### config.mk
export PLATFORM = ihp-sg13g2
export DESIGN_NAME = piradip_sample_buffer_sequencer_flat
export DESIGN_NICKNAME = d
export VERILOG_FILES = /design/src/rtl/piradip_seq_pkg.sv /design/src/rtl/piradip_sample_buffer_sequencer_if.sv /design/src/rtl/piradip_sample_buffer_sequencer_write.sv /design/src/rtl/piradip_sample_buffer_sequencer.sv /design/src/flat_wrapper.sv
export SDC_FILE = /design/constraint.sdc
export NUM_CORES = 1
export LEC_CHECK = 0
export ABC_AREA = 1
export BUFFER_PORTS_ARGS = -buffer_cell sg13g2_buf_2
export CAP_MARGIN = 20
export CORE_ASPECT_RATIO = 0.7
export CORE_MARGIN = 30
export CORE_UTILIZATION = 30
export CTS_CLUSTER_SIZE = 4
export DETAILED_ROUTE_END_ITERATION = 6
export GPL_ROUTABILITY_DRIVEN = 0
export PLACE_DENSITY = 0.53
export SYNTH_ARGS = -nofsm -noshare
export SYNTH_HDL_FRONTEND = slang
export SYNTH_SLANG_ARGS = --single-unit
export TNS_END_PERCENT = 5
### constraint.sdc
create_clock -name clk -period 2.65 [get_ports clk]
set_input_delay 0.795 -clock clk [delete_from_list [all_inputs] [get_ports clk]]
set_output_delay 0.795 -clock clk [all_outputs]
set_load 0.01 [all_outputs]
### src/rtl/piradip_seq_pkg.sv
// Shared types and constants for the sample-buffer sequencer: FSM states,
// buffer register offsets and AXI response codes.
package piradip_seq_pkg;

  typedef enum logic [2:0] {
    S_IDLE,
    S_W_START,
    S_W_END,
    S_W_ON,
    S_DWELL,
    S_W_OFF,
    S_FIN
  } seq_state_t;

  localparam logic [31:0] REG_CTRL  = 32'h0000_0000;
  localparam logic [31:0] REG_START = 32'h0000_0004;
  localparam logic [31:0] REG_END   = 32'h0000_0008;

  localparam logic [1:0] RESP_OKAY   = 2'b00;
  localparam logic [1:0] RESP_EXOKAY = 2'b01;
  localparam logic [1:0] RESP_SLVERR = 2'b10;
  localparam logic [1:0] RESP_DECERR = 2'b11;

endpackage

### src/rtl/piradip_sample_buffer_sequencer_if.sv
// AXI4-Lite bundle between the sequencer (master) and the sample buffer's control port (slave).
interface piradip_sample_buffer_sequencer_if #(
  parameter int ADDR_WIDTH = 32,
  parameter int DATA_WIDTH = 32
);
  logic [ADDR_WIDTH-1:0]   awaddr;
  logic [2:0]              awprot;
  logic                    awvalid;
  logic                    awready;
  logic [DATA_WIDTH-1:0]   wdata;
  logic [DATA_WIDTH/8-1:0] wstrb;
  logic                    wvalid;
  logic                    wready;
  logic [1:0]              bresp;
  logic                    bvalid;
  logic                    bready;
  logic [ADDR_WIDTH-1:0]   araddr;
  logic [2:0]              arprot;
  logic                    arvalid;
  logic                    arready;
  logic [DATA_WIDTH-1:0]   rdata;
  logic [1:0]              rresp;
  logic                    rvalid;
  logic                    rready;

  modport master (
    output awaddr, awprot, awvalid, input awready,
    output wdata, wstrb, wvalid, input wready,
    input  bresp, bvalid, output bready,
    output araddr, arprot, arvalid, input arready,
    input  rdata, rresp, rvalid, output rready
  );

  modport slave (
    input  awaddr, awprot, awvalid, output awready,
    input  wdata, wstrb, wvalid, output wready,
    output bresp, bvalid, input bready,
    input  araddr, arprot, arvalid, output arready,
    output rdata, rresp, rvalid, input rready
  );
endinterface

### src/rtl/piradip_sample_buffer_sequencer_write.sv
// Single-outstanding AXI4-Lite write engine: a req pulse launches AW and W together,
// each channel retires on its own handshake, then the B response is collected.
module piradip_axil_single_write #(
  parameter int ADDR_WIDTH = 32,
  parameter int DATA_WIDTH = 32
) (
  input  logic                  clk,
  input  logic                  resetn,
  input  logic                  req,
  input  logic [ADDR_WIDTH-1:0] addr,
  input  logic [DATA_WIDTH-1:0] data,
  output logic                  busy,
  output logic                  done,
  output logic [1:0]            resp,
  output logic [ADDR_WIDTH-1:0] awaddr,
  output logic                  awvalid,
  input  logic                  awready,
  output logic [DATA_WIDTH-1:0] wdata,
  output logic                  wvalid,
  input  logic                  wready,
  input  logic [1:0]            bresp,
  input  logic                  bvalid,
  output logic                  bready
);
  logic [ADDR_WIDTH-1:0] awaddr_reg;
  logic [DATA_WIDTH-1:0] wdata_reg;
  logic awvalid_reg, wvalid_reg, bready_reg;
  logic aw_clear, w_clear, b_hs;

  // A channel counts as retired if it is already idle or handshakes this cycle.
  assign aw_clear = !awvalid_reg || awready;
  assign w_clear  = !wvalid_reg || wready;
  assign b_hs     = bvalid && bready_reg;

  always_ff @(posedge clk or negedge resetn) begin
    if (!resetn) begin
      awaddr_reg  <= '0;
      wdata_reg   <= '0;
      awvalid_reg <= 1'b0;
      wvalid_reg  <= 1'b0;
      bready_reg  <= 1'b0;
    end else begin
      if (req) begin
        awaddr_reg  <= addr;
        wdata_reg   <= data;
        awvalid_reg <= 1'b1;
        wvalid_reg  <= 1'b1;
      end else begin
        if (awready) awvalid_reg <= 1'b0;
        if (wready)  wvalid_reg  <= 1'b0;
      end
      if (b_hs) begin
        bready_reg <= 1'b0;
      end else if ((awvalid_reg || wvalid_reg) && aw_clear && w_clear) begin
        bready_reg <= 1'b1;
      end
    end
  end

  assign awaddr  = awaddr_reg;
  assign awvalid = awvalid_reg;
  assign wdata   = wdata_reg;
  assign wvalid  = wvalid_reg;
  assign bready  = bready_reg;
  assign busy    = awvalid_reg || wvalid_reg || bready_reg;
  assign done    = b_hs;
  assign resp    = bresp;
endmodule

### src/rtl/piradip_sample_buffer_sequencer.sv
// Playback sequencer: programs the sample window of the buffer, then toggles its
// CTRL register on/off with a dwell between, for the requested number of repeats.
module piradip_sample_buffer_sequencer
  import piradip_seq_pkg::*;
#(
  parameter int          ADDR_WIDTH  = 32,
  parameter int          DATA_WIDTH  = 32,
  parameter int          DWELL_WIDTH = 32,
  parameter int          REP_WIDTH   = 16,
  parameter logic [31:0] CTRL_RUN    = 32'd3
) (
  input  logic                   clk,
  input  logic                   resetn,
  input  logic                   go,
  input  logic                   abort,
  input  logic [ADDR_WIDTH-1:0]  seg_start,
  input  logic [ADDR_WIDTH-1:0]  seg_end,
  input  logic [DWELL_WIDTH-1:0] dwell,
  input  logic [REP_WIDTH-1:0]   repeat_cnt,
  output logic                   busy,
  output logic                   done,
  output logic                   error,
  piradip_sample_buffer_sequencer_if.master m_axil
);
  seq_state_t state_reg, state_next;
  logic [ADDR_WIDTH-1:0]  seg_start_reg, seg_start_next, seg_end_reg, seg_end_next;
  logic [DWELL_WIDTH-1:0] dwell_reg, dwell_next, dwell_cnt_reg, dwell_cnt_next;
  logic [REP_WIDTH-1:0]   rep_cnt_reg, rep_cnt_next;
  logic stop_reg, stop_next, error_reg, error_next, done_reg, done_next;
  logic wr_req, wr_busy, wr_done, wr_bad, stop_now;
  logic [ADDR_WIDTH-1:0] wr_addr;
  logic [DATA_WIDTH-1:0] wr_data;
  logic [1:0]            wr_resp;
  logic                  unused_sigs;

  assign wr_bad   = wr_done && (wr_resp != RESP_OKAY);
  assign stop_now = stop_reg || abort;

  always_ff @(posedge clk or negedge resetn) begin
    if (!resetn) begin
      state_reg     <= S_IDLE;
      seg_start_reg <= '0;
      seg_end_reg   <= '0;
      dwell_reg     <= '0;
      dwell_cnt_reg <= '0;
      rep_cnt_reg   <= '0;
      stop_reg      <= 1'b0;
      error_reg     <= 1'b0;
      done_reg      <= 1'b0;
    end else begin
      state_reg     <= state_next;
      seg_start_reg <= seg_start_next;
      seg_end_reg   <= seg_end_next;
      dwell_reg     <= dwell_next;
      dwell_cnt_reg <= dwell_cnt_next;
      rep_cnt_reg   <= rep_cnt_next;
      stop_reg      <= stop_next;
      error_reg     <= error_next;
      done_reg      <= done_next;
    end
  end

  always_comb begin
    state_next     = state_reg;
    seg_start_next = seg_start_reg;
    seg_end_next   = seg_end_reg;
    dwell_next     = dwell_reg;
    dwell_cnt_next = dwell_cnt_reg;
    rep_cnt_next   = rep_cnt_reg;
    // A bad response is treated like an abort: shut the buffer off and finish.
    stop_next      = stop_reg || ((state_reg != S_IDLE) && abort) || wr_bad;
    error_next     = error_reg || wr_bad;
    done_next      = 1'b0;
    wr_req         = 1'b0;
    wr_addr        = '0;
    wr_data        = '0;
    case (state_reg)
      S_IDLE: begin
        if (go) begin
          seg_start_next = seg_start;
          seg_end_next   = seg_end;
          dwell_next     = dwell;
          rep_cnt_next   = repeat_cnt;
          stop_next      = 1'b0;
          error_next     = 1'b0;
          if (repeat_cnt == '0) begin
            state_next = S_FIN;
          end else begin
            state_next = S_W_START;
            wr_req     = 1'b1;
            wr_addr    = ADDR_WIDTH'(REG_START);
            wr_data    = DATA_WIDTH'(seg_start);
          end
        end
      end
      S_W_START, S_W_END: begin
        if (wr_done) begin
          if (wr_bad) begin
            state_next = S_W_OFF;
            wr_req     = 1'b1;
            wr_addr    = ADDR_WIDTH'(REG_CTRL);
          end else if (stop_now) begin
            state_next = S_FIN;
          end else if (state_reg == S_W_START) begin
            state_next = S_W_END;
            wr_req     = 1'b1;
            wr_addr    = ADDR_WIDTH'(REG_END);
            wr_data    = DATA_WIDTH'(seg_end_reg);
          end else begin
            state_next = S_W_ON;
            wr_req     = 1'b1;
            wr_addr    = ADDR_WIDTH'(REG_CTRL);
            wr_data    = DATA_WIDTH'(CTRL_RUN);
          end
        end
      end
      S_W_ON: begin
        if (wr_done) begin
          if (wr_bad || stop_now || (dwell_reg == '0)) begin
            state_next = S_W_OFF;
            wr_req     = 1'b1;
            wr_addr    = ADDR_WIDTH'(REG_CTRL);
          end else begin
            state_next     = S_DWELL;
            dwell_cnt_next = dwell_reg;
          end
        end
      end
      S_DWELL: begin
        dwell_cnt_next = (dwell_cnt_reg == '0) ? '0 : dwell_cnt_reg - DWELL_WIDTH'(1);
        if (stop_now || (dwell_cnt_next == '0)) begin
          state_next = S_W_OFF;
          wr_req     = 1'b1;
          wr_addr    = ADDR_WIDTH'(REG_CTRL);
        end
      end
      S_W_OFF: begin
        if (wr_done) begin
          rep_cnt_next = (rep_cnt_reg == '0) ? '0 : rep_cnt_reg - REP_WIDTH'(1);
          if (wr_bad || stop_now || (rep_cnt_next == '0)) begin
            state_next = S_FIN;
          end else begin
            state_next = S_W_ON;
            wr_req     = 1'b1;
            wr_addr    = ADDR_WIDTH'(REG_CTRL);
            wr_data    = DATA_WIDTH'(CTRL_RUN);
          end
        end
      end
      S_FIN: begin
        state_next = S_IDLE;
        done_next  = 1'b1;
      end
      default: state_next = S_IDLE;
    endcase
  end

  piradip_axil_single_write #(
    .ADDR_WIDTH(ADDR_WIDTH),
    .DATA_WIDTH(DATA_WIDTH)
  ) u_write (
    .clk     (clk),
    .resetn  (resetn),
    .req     (wr_req),
    .addr    (wr_addr),
    .data    (wr_data),
    .busy    (wr_busy),
    .done    (wr_done),
    .resp    (wr_resp),
    .awaddr  (m_axil.awaddr),
    .awvalid (m_axil.awvalid),
    .awready (m_axil.awready),
    .wdata   (m_axil.wdata),
    .wvalid  (m_axil.wvalid),
    .wready  (m_axil.wready),
    .bresp   (m_axil.bresp),
    .bvalid  (m_axil.bvalid),
    .bready  (m_axil.bready)
  );

  for (genvar gi = 0; gi < DATA_WIDTH / 8; gi++) begin : g_wstrb
    assign m_axil.wstrb[gi] = 1'b1;
  end

  assign m_axil.awprot  = 3'b000;
  assign m_axil.araddr  = '0;
  assign m_axil.arprot  = 3'b000;
  assign m_axil.arvalid = 1'b0;
  assign m_axil.rready  = 1'b0;

  // Read channel is never used; the engine busy flag is informational only.
  assign unused_sigs = ^{wr_busy, m_axil.arready, m_axil.rdata, m_axil.rresp, m_axil.rvalid};

  assign busy  = (state_reg != S_IDLE);
  assign done  = done_reg;
  assign error = error_reg;
endmodule
### src/flat_wrapper.sv
// flat-port wrapper written by rule: the top's interface ports become plain ports
module piradip_sample_buffer_sequencer_flat import piradip_seq_pkg::*;
#(
  parameter int          ADDR_WIDTH  = 32,
  parameter int          DATA_WIDTH  = 32,
  parameter int          DWELL_WIDTH = 32,
  parameter int          REP_WIDTH   = 16,
  parameter logic [31:0] CTRL_RUN    = 32'd3
)
  (clk, resetn, go, abort, seg_start, seg_end, dwell, repeat_cnt, busy, done, error, m_axil_awaddr, m_axil_awprot, m_axil_awvalid, m_axil_awready, m_axil_wdata, m_axil_wstrb, m_axil_wvalid, m_axil_wready, m_axil_bresp, m_axil_bvalid, m_axil_bready, m_axil_araddr, m_axil_arprot, m_axil_arvalid, m_axil_arready, m_axil_rdata, m_axil_rresp, m_axil_rvalid, m_axil_rready);
  piradip_sample_buffer_sequencer_if #(.ADDR_WIDTH(ADDR_WIDTH), .DATA_WIDTH(DATA_WIDTH)) m_axil_i ();
  input  logic clk;
  input  logic resetn;
  input  logic go;
  input  logic abort;
  input  logic [ADDR_WIDTH-1:0] seg_start;
  input  logic [ADDR_WIDTH-1:0] seg_end;
  input  logic [DWELL_WIDTH-1:0] dwell;
  input  logic [REP_WIDTH-1:0] repeat_cnt;
  output logic busy;
  output logic done;
  output logic error;
  output wire logic [$bits(m_axil_i.awaddr)-1:0] m_axil_awaddr;
  output wire logic [$bits(m_axil_i.awprot)-1:0] m_axil_awprot;
  output wire logic [$bits(m_axil_i.awvalid)-1:0] m_axil_awvalid;
  input wire logic [$bits(m_axil_i.awready)-1:0] m_axil_awready;
  output wire logic [$bits(m_axil_i.wdata)-1:0] m_axil_wdata;
  output wire logic [$bits(m_axil_i.wstrb)-1:0] m_axil_wstrb;
  output wire logic [$bits(m_axil_i.wvalid)-1:0] m_axil_wvalid;
  input wire logic [$bits(m_axil_i.wready)-1:0] m_axil_wready;
  input wire logic [$bits(m_axil_i.bresp)-1:0] m_axil_bresp;
  input wire logic [$bits(m_axil_i.bvalid)-1:0] m_axil_bvalid;
  output wire logic [$bits(m_axil_i.bready)-1:0] m_axil_bready;
  output wire logic [$bits(m_axil_i.araddr)-1:0] m_axil_araddr;
  output wire logic [$bits(m_axil_i.arprot)-1:0] m_axil_arprot;
  output wire logic [$bits(m_axil_i.arvalid)-1:0] m_axil_arvalid;
  input wire logic [$bits(m_axil_i.arready)-1:0] m_axil_arready;
  input wire logic [$bits(m_axil_i.rdata)-1:0] m_axil_rdata;
  input wire logic [$bits(m_axil_i.rresp)-1:0] m_axil_rresp;
  input wire logic [$bits(m_axil_i.rvalid)-1:0] m_axil_rvalid;
  output wire logic [$bits(m_axil_i.rready)-1:0] m_axil_rready;
  assign m_axil_awaddr = m_axil_i.awaddr;
  assign m_axil_awprot = m_axil_i.awprot;
  assign m_axil_awvalid = m_axil_i.awvalid;
  assign m_axil_i.awready = m_axil_awready;
  assign m_axil_wdata = m_axil_i.wdata;
  assign m_axil_wstrb = m_axil_i.wstrb;
  assign m_axil_wvalid = m_axil_i.wvalid;
  assign m_axil_i.wready = m_axil_wready;
  assign m_axil_i.bresp = m_axil_bresp;
  assign m_axil_i.bvalid = m_axil_bvalid;
  assign m_axil_bready = m_axil_i.bready;
  assign m_axil_araddr = m_axil_i.araddr;
  assign m_axil_arprot = m_axil_i.arprot;
  assign m_axil_arvalid = m_axil_i.arvalid;
  assign m_axil_i.arready = m_axil_arready;
  assign m_axil_i.rdata = m_axil_rdata;
  assign m_axil_i.rresp = m_axil_rresp;
  assign m_axil_i.rvalid = m_axil_rvalid;
  assign m_axil_rready = m_axil_i.rready;
  piradip_sample_buffer_sequencer #(.ADDR_WIDTH(ADDR_WIDTH), .DATA_WIDTH(DATA_WIDTH), .DWELL_WIDTH(DWELL_WIDTH), .REP_WIDTH(REP_WIDTH), .CTRL_RUN(CTRL_RUN)) u_core (.clk(clk), .resetn(resetn), .go(go), .abort(abort), .seg_start(seg_start), .seg_end(seg_end), .dwell(dwell), .repeat_cnt(repeat_cnt), .busy(busy), .done(done), .error(error), .m_axil(m_axil_i));
endmodule
======== Word level (Yosys, flattened, before mapping) ========
Index checks and enable logic that the tools add are counted.
storage, ports and cells
  flip-flop bits (word level) ............. 185
  bits of input ports ..................... 157
  output and inout bits ................... 114
cells by class
  add/sub/neg operators ................... 2
  reduce and logical (&&, ||, !) cells .... 37
  muxes and demuxes ....................... 58
  equality and inequality tests ........... 12
operators with widths
  cell                                                                   count
  32-bit 2-to-1 mux                                                      14
  32-bit one-hot mux with 2 select lines                                 2
  32-bit zero test                                                       3
  32-bit one-hot mux with 3 select lines                                 1
  16-bit zero test                                                       3
  16-bit 2-to-1 mux                                                      3
  16-bit one-hot mux with 2 select lines                                 1
  32-bit by 1-bit subtractor with 32-bit output, second input constant   1
  3-bit 2-to-1 mux                                                       10
  1-bit 2-to-1 mux                                                       23
  16-bit by 1-bit subtractor with 16-bit output, second input constant   1
  3-bit one-hot mux with 5 select lines                                  1
  2-bit nonzero test                                                     6
  1-bit logical OR                                                       11
  3-bit equality test, second input constant                             3
  2-bit by 1-bit != test with 1-bit output, second input constant        4
  3-bit by 2-bit equality test with 1-bit output, second input constant  2
  3-bit AND reduction                                                    2
  1-bit logical AND                                                      5
  1-bit one-hot mux with 5 select lines                                  1
  5-bit AND reduction                                                    1
  4-bit 2-to-1 mux                                                       1
  2-bit != test, second input constant                                   2
  3-bit by 1-bit equality test with 1-bit output, second input constant  1
  other kinds (6)                                                        7

======== Logic depth before layout (Yosys ltp) ========
Gate-level depths: netlist (run 1).
  word-level depth ........................ 8
  gate-level depth with buffers ........... 29
  mapped depth without buffers ............ 26

======== Modules after synthesis ========
Synthesis (run 1) repeated with hierarchy kept, for this count alone.
second synthesis, totals
  cell total of the unflattened synthesis .. 1023
  area total of the unflattened synthesis .. 17355.4 um2
modules (own cells, without submodules)
  module                           cells each  area each (um2)  times used
  piradip_sample_buffer_sequencer  869         12494.6          1
  piradip_axil_single_write        154         4860.8           1

======== Worst setup path after synthesis (run 1) ========
OpenSTA, ideal clock, no wires.
  path kind ............................... register to register
  from .................................... reg u_core.dwell_cnt_reg[0]
  to ...................................... reg u_core.u_write.wdata_reg[10], in the netlist u_core.u_write.wdata[10]
  data required time ...................... 2.530 ns
  buffers on the path ..................... 4
  arrival time ............................ 2.572 ns
  clock period less this slack ............ 2.692 ns
  library setup time ...................... 0.120 ns
  stages on the path, launching flop included .. 26
  slack ................................... -0.042 ns
  cells stage by stage .................... dfrbpq_1 nor2_2 nand4_1 nor3_2 nand4_1 nor3_2 nand4_1 buf_2 nor3_2 nand3_1 buf_4 nor2_2 nand3_1 nor3_2 nor2_2 nor2_2 nand2_2 nor2b_2 nor2b_2 nand2_2 nand2_2 nand2_2 buf_4 buf_8 nand3_1 nand2_1
on the way
  word-level cells in the longest chain between the ends .. 6
RTL lines
  what                                                                               line                                         text
  start, declared                                                                    piradip_sample_buffer_sequencer.sv:27        logic [DWELL_WIDTH-1:0] dwell_reg, dwell_next, dwell_cnt_reg, dwell_cnt_next;
  start signal, assigned                                                             piradip_sample_buffer_sequencer.sv:55        dwell_cnt_reg <= dwell_cnt_next;
  32-bit by 1-bit subtractor with 32-bit output or 32-bit zero test (tied branches)  piradip_sample_buffer_sequencer.sv:130       dwell_cnt_next = (dwell_cnt_reg == '0) ? '0 : dwell_cnt_reg - DWELL_WIDTH'(1);
  32-bit 2-to-1 mux (*)                                                              piradip_sample_buffer_sequencer.sv:130
  32-bit zero test (*)                                                               piradip_sample_buffer_sequencer.sv:131       if (stop_now || (dwell_cnt_next == '0)) begin
  1-bit logical OR (*)                                                               piradip_sample_buffer_sequencer.sv:131
  1-bit 2-to-1 mux (*)                                                               piradip_sample_buffer_sequencer.sv:131
  1-bit one-hot mux with 5 select lines (*)                                          piradip_sample_buffer_sequencer.sv:77        case (state_reg)
  end signal, assigned                                                               piradip_sample_buffer_sequencer_write.sv:45  wdata_reg <= data;
  end, declared                                                                      piradip_sample_buffer_sequencer_write.sv:26  logic [DATA_WIDTH-1:0] wdata_reg;
Mark *: on every way between the ends. The rest lies on a longest branch, timed or not.
A chain may end at the register's enable or synchronous reset.

======== Worst setup path after layout (run 1) ========
  from .................................... reg u_core.dwell_cnt_reg[0]
  to ...................................... reg u_core.u_write.wdata_reg[30], in the netlist u_core.u_write.wdata[30]
Same word-level chain as after synthesis.

==> flow_summary.yaml, run 1 <==
drt:
  drt-pass1-iter-count: 4
  drc: 0
  viasPerCell: 5.44
  num_vias: 7563
  drtIter0Drc: 299
  avgRoutedWirePerCell_um: 29.6
  wirelength_mm: 41.1
  ant_nets: 0
timing:
  setup_viol: 39
  hold_ws_ps: 288
  drv_fanout: 1
  finalHoldViolCount: 0
  min_period_over_period: 1.08
  tns_ps: -7940
  final-max-slew-violation-count: 0
  period_needed_ps: 2870
  fin_skew_ps: 14.0
  layout_setup_ws_ps: -224
  slew-limit-headroom: 0.851
  rsz0062_at_grt: "true"
  timing_worst_slew_pin_value_ps: 375
  fmax_mhz: 348
global_routing:
  antenna_found_initial: 0
  grt_overflow: 0
  grt_pass1_wl_mm: 60.0
  grt_max_degree: 17
  grt_util_all_layers: 0.0649
  grt_pass1_vias: 8444
synthesis:
  avgSynthCellArea_um2: 15.0
  ys.flop_type: "dfrbpq_1"
  synth_top_area_share: 0.499
  ys_seq_area_frac: 0.499
  netlist_area_um2: 15200
  synth_top_cell_by_area: "dfrbpq_1"
  synthTopCellsByArea: "dfrbpq_1 (50%), o21ai_1 (6.4%), nand2_1 (5.6%), buf_1 (5.3%), a21oi_1 (4.6%)"
  ys_types: 32
  yosys_warnings: 1
  synth_cells: 1016
  ys_seq_elements: 155
placement:
  port_buffers: 160
  dp_hpwl_mm: 33.8
setup_path:
  crit_top_cell: "nand4_1"
  critPathRequiredTime_ps: 2910
  worstSetupStartpointType: "register"
  reg2reg_to: "u_core.u_write.wdata[30]"
  max_stage_delay_ps: 190
  regToRegSetupSlack_ps: -220
  crit_fanout: 8
  reg2reg_from: "u_core.dwell_cnt_reg[0]"
  crit_path_end_kind: "register"
  worstPathArrival_ps: 3130
  reg2reg_depth: 25
  path_class: "register to register"
  slowest_stage: "dfrbpq_2"
clock_network:
  clock-sinks: 155
  cts_buffer_depth: 3
  cts_max_level: 5
  root_buffer: "buf_8"
  clkTransAtPathRegs_ps: 30
  cts_buffers: 49
  ctsHoldBuffers: 0
  insertion_delay_ps: 380
  cts_tree: "done"
floorplanning:
  fp.dieW_um: 329
  nWellTaps: 0
  rows: 49
  ioPinCount: 271
  dieArea_um2: 81800
  die_h_um: 249
  initial_core_util: 0.306
  core_um2: 49800
run:
  maxCapViolCount: 0
final_layout:
  final_nets: 1544
  areaGrowthSynthToFinish_pct: 28.9
  diodes: 0
  drive_gt1_frac: 0.207
run_status:
  run_status: "complete, but fails checks"
  violations: "fanout limit, setup timing"
power:
  power.total_mw: 11.0
  p_per_area_nw_per_um2: 559
  p_leak_nw: 1990
  irDropWorstVdd_mv: 7.47
min_path:
  hold_end: "u_core.u_write.wdata[20]"
  hold_class: "register to register"
  hp-start: "u_core.u_write.wdata[20]"
  worstHoldPathCells: 2
-- synthesized netlist by cell type (7+ instances only) --
cell / count
a21o_1: 23
nand4_1: 16
buf_1: 112
nand2b_1: 10
nand2_1: 118
mux2_1: 34
nand2_2: 7
o21ai_1: 107
nor4_1: 8
a22oi_1: 35
nor2b_1: 17
nand3_1: 58
xnor2_1: 11
nor2_1: 79
nor3_1: 8
inv_1: 100
dfrbpq_1: 155
a21oi_1: 77
-- report_power, final --
part / internal (mW) / switching, mW
combinational: 1.43 / 1.89
clock: 1.79 / 0.815
sequential: 4.66 / 0.367
-- logic make-up (layout without fill, tap and decap cells) --
logic type      after synthesis  in the layout  share of synthesized area
compound gates              244            244                      0.156
xor+xnor                     12             12                     0.0114
buf+inv                     227            529                      0.105
flops                       155            155                      0.499
mux                          34             34                     0.0405
other cells                   2             74                   0.000953
simple gates                342            342                      0.188
-- layer usage --
layer	part of all wire	wire (um)	up-vias	global-route usage
Metal1	-	-	4116	-
Metal2	0.50	20700	3402	0.141
Metal3	0.49	20200	43	0.120
Metal4	0.0034	141	2	0
Metal5	0.00029	12	-	0
-- worst max-delay path by stage --
stage / end / cells past startpoint / from
2_1_floorplan: u_core.u_write.wdata[10] / 25 / u_core.dwell_cnt_reg[0]
3_3_place_gp: u_core.u_write.awvalid / 28 / u_core.rep_cnt_reg[1]
3_5_place_dp: u_core.u_write.wdata[1] / 29 / u_core.rep_cnt_reg[1]
4_1_cts: u_core.u_write.wdata[30] / 27 / u_core.dwell_cnt_reg[0]
5_1_grt: u_core.u_write.wdata[25] / 27 / u_core.dwell_cnt_reg[0]
6_report: u_core.u_write.wdata[30] / 25 / u_core.dwell_cnt_reg[0]
-- stage by stage --
stage	std cells	worst slack (ps)	util	cell area (um^2)
floorplan	1088	-42.4	-	15800
global route	1390	-520	0.394	19600
CTS	1392	-248	0.393	19600
global placement	1318	-288	0.357	17800
finish	1390	-224	0.394	19600
detailed placement	1318	-293	0.357	17800
-- repair_timing --
action	CTS	global route
endpoints found under the setup margin	46	56
resized for setup	20	12
pin swaps	4	13
setup buffers	20	1
-- cells in the final DEF (no fill, tap or decap), types with 10 or more instances in the layout --
master / synthesis / layout
dfrbpq_1: 155 / 154
nand3_1: 58 / 58
nand4_1: 16 / 16
inv_1: 100 / 105
buf_1: 112 / 176
a21o_1: 23 / 23
nand2b_1: 10 / 10
buf_2: 4 / 179
tielo: 1 / 70
nor2_1: 79 / 72
nand2_1: 118 / 112
buf_8: 6 / 44
nand2_2: 7 / 13
a22oi_1: 35 / 35
buf_16: 0 / 17
nor2b_1: 17 / 16
mux2_1: 34 / 34
o21ai_1: 107 / 107
nor2_2: 6 / 13
xnor2_1: 11 / 11
a21oi_1: 77 / 76
-- critical path, delay by kind of cell (launching register included) --
family / cells / cell delay, ps
AOI/OAI and AO/OA: 1 / 100
buffers and inverters: 7 / 810
DFF: 1 / 190
and+or+nand+nor: 17 / 1680
-- layout make-up --
class,count,area [um^2]
fillers,3210,30200
flip-flops and latches,155,7600
multi-input cells,632,6110
repair buffers,374,3310
clock buffers,49,1500
inverters,101,552
tie cells,74,537
clock inverters,5,27.2
Power figures use the tool's default switching activity.
==> inputs of run 2 (changes only) <==
--- a/config.mk
+++ b/config.mk
@@ -8,13 +8,13 @@
 export ABC_AREA = 1
 export BUFFER_PORTS_ARGS = -buffer_cell sg13g2_buf_2
 export CAP_MARGIN = 20
-export CORE_ASPECT_RATIO = 0.7
+export CORE_ASPECT_RATIO = 0.75
 export CORE_MARGIN = 30
-export CORE_UTILIZATION = 30
+export CORE_UTILIZATION = 23
 export CTS_CLUSTER_SIZE = 4
 export DETAILED_ROUTE_END_ITERATION = 6
 export GPL_ROUTABILITY_DRIVEN = 0
-export PLACE_DENSITY = 0.53
+export PLACE_DENSITY = 0.43
 export SYNTH_ARGS = -nofsm -noshare
 export SYNTH_HDL_FRONTEND = slang
 export SYNTH_SLANG_ARGS = --single-unit
==> flow_summary.yaml, run 2 (synthesis gave the netlist of run 1 again) <==
drt:
  avgRoutedWirePerCell_um: 30.3
  viasPerCell: 5.42
  wl_metal2_mm: 22.7
  wirelength_mm: 43.1
  drtIter0Drc: 238
  wl_metal4_um: 199
  ant_nets: 0
  drc: 0
  drt-pass1-iter-count: 4
  wl_metal3_mm: 20.2
  num_vias: 7706
setup_path:
  crit_path_end_kind: "register"
  worstPathArrival_ps: 3150
  worstSetupStartpointType: "register"
  crit_fanout: 6
  path_class: "register to register"
  critPathRequiredTime_ps: 2820
global_routing:
  antenna_found_initial: 0
  grt_pass1_vias: 8537
  grt_util_all_layers: 0.0551
  grt_max_degree: 17
  grt_overflow: 0
  grt_pass1_wl_mm: 62.8
power:
  irDropWorstVdd_mv: 8.32
  power.total_mw: 12.1
  p_per_area_nw_per_um2: 589
  p_leak_nw: 2900
timing:
  min_period_over_period: 1.12
  rsz0062_at_grt: "true"
  period_needed_ps: 2980
  fin_skew_ps: 7.24
  timing_worst_slew_pin_value_ps: 273
  final-max-slew-violation-count: 0
  slew-limit-headroom: 0.891
  drv_fanout: 1
  layout_setup_ws_ps: -329
  finalHoldViolCount: 0
  setup_viol: 41
  fmax_mhz: 336
  tns_ps: -11600
final_layout:
  drive_gt1_frac: 0.194
  areaGrowthSynthToFinish_pct: 34.8
  finalInstanceArea_um2: 20500
  diodes: 0
  nFillCells: 4397
  final_nets: 1575
  utilization: 0.316
  final_cell_mix: "buf_1 (216), buf_2 (170), dfrbpq_1 (154), nand2_1 (114), o21ai_1 (107)"
  stdcell_count: 1421
  final_common_cell: "buf_1"
floorplanning:
  ioPinCount: 271
  core_um2: 65000
  rows: 58
  dieArea_um2: 101000
  initial_core_util: 0.234
  nWellTaps: 0
  fp.dieW_um: 357
  die_h_um: 283
clock_network:
  cts_max_level: 5
  cts_buffer_depth: 3
  cts_tree: "done"
  clkTransAtPathRegs_ps: 20
  ctsHoldBuffers: 0
  cts_buffers: 49
  insertion_delay_ps: 290
  root_buffer: "buf_16"
  clock-sinks: 155
placement:
  place_inst: 1318
  dp_hpwl_mm: 35.0
  postPlaceCellArea_um2: 17700
  port_buffers: 160
run:
  maxCapViolCount: 0
run_status:
  run_status: "complete, but fails checks"
  violations: "fanout limit, setup timing"
min_path:
  hold_class: "register to register"
-- run 2: cell types whose count changed in the layout (fill, tap and decap cells not counted), moves of 2 or more --
cell,previous run,this run
buf_1,176,216
buf_2,179,170
buf_8,44,12
nand2_2,13,11
buf_16,17,49
nand2_1,112,114
-- run 2: per-layer routing --
| metal | part of all wire | GRT usage | up-vias |
|---|---|---|---|
| Metal5 | 0.00016 | 0 | - |
| Metal1 | - | - | 4181 |
| Metal4 | 0.0046 | 0 | 2 |
| Metal2 | 0.53 | 0.126 | 3475 |
| Metal3 | 0.47 | 0.0971 | 48 |
-- run 2: path summary, 6_finish.rpt --
kind | from | endpoint | slack (ps) | depth (start not counted)
max in group asynchronous | resetn | u_core.dwell_cnt_reg[7] | 1240 | 4
min in group asynchronous | resetn | u_core.u_write.wdata[13] | 770 | 1
setup / recovery | u_core.dwell_cnt_reg[1] | u_core.dwell_cnt_reg[10] | -330 | 27
hold reg to reg | u_core.u_write.wdata[29] | u_core.u_write.wdata[29] | 290 | 2
setup reg to reg | u_core.dwell_cnt_reg[1] | u_core.dwell_cnt_reg[10] | -330 | 27
hold / removal | u_core.u_write.wdata[29] | u_core.u_write.wdata[29] | 290 | 2
-- run 2: metrics by stage --
step / worst slack, ps / hold slack (ps)
after floorplan: -42.4 / 269
after global placement: -356 / 281
after detailed placement: -417 / 284
after CTS: -183 / 291
after global routing: -592 / 293
final: -329 / 289
-- run 2: area by class of cell --
cell class,count,area (um^2),area share
Timing Repair Buffer,405,3490,0.170
Clock inverter,5,27.2,0.00133
Clock buffer,49,2220,0.108
Tie cell,74,537,0.0262
Sequential cell,155,7600,0.370
Inverter,101,552,0.0269
Multi-Input combinational cell,632,6100,0.297
-- run 2: where the power goes --
part	internal [mW]	switching, mW
registers	4.67	0.365
clock network	2.68	0.990
logic	1.48	1.91
-- run 2: worst max-delay path, cell delays in order (launching register included) --
cell and delay [ps]:
dfrbpq_2 180, nor2_2 70, nand4_1 120, buf_4 110
nor3_2 150, nand4_1 190, nor3_2 130, buf_1 90
nand4_1 100, buf_2 120, nor3_2 120, nand4_1 170
nor3_2 120, nand3_1 130, buf_2 120, buf_8 80
o21ai_1 50, buf_1 100, buf_1 60, buf_1 70
buf_1 70, buf_1 70, buf_1 70, buf_1 60
buf_1 60, buf_1 70, a21oi_1 50, a21o_1 110
-- run 2: repair_timing --
item | CTS | global route
setup buffers | 44 | 10
endpoints found under the hold margin | 0 | 0
endpoints found under the setup margin | 47 | 49
gates resized for setup | 17 | 14
pin swaps | 4 | 12
gates cloned | 0 | 0
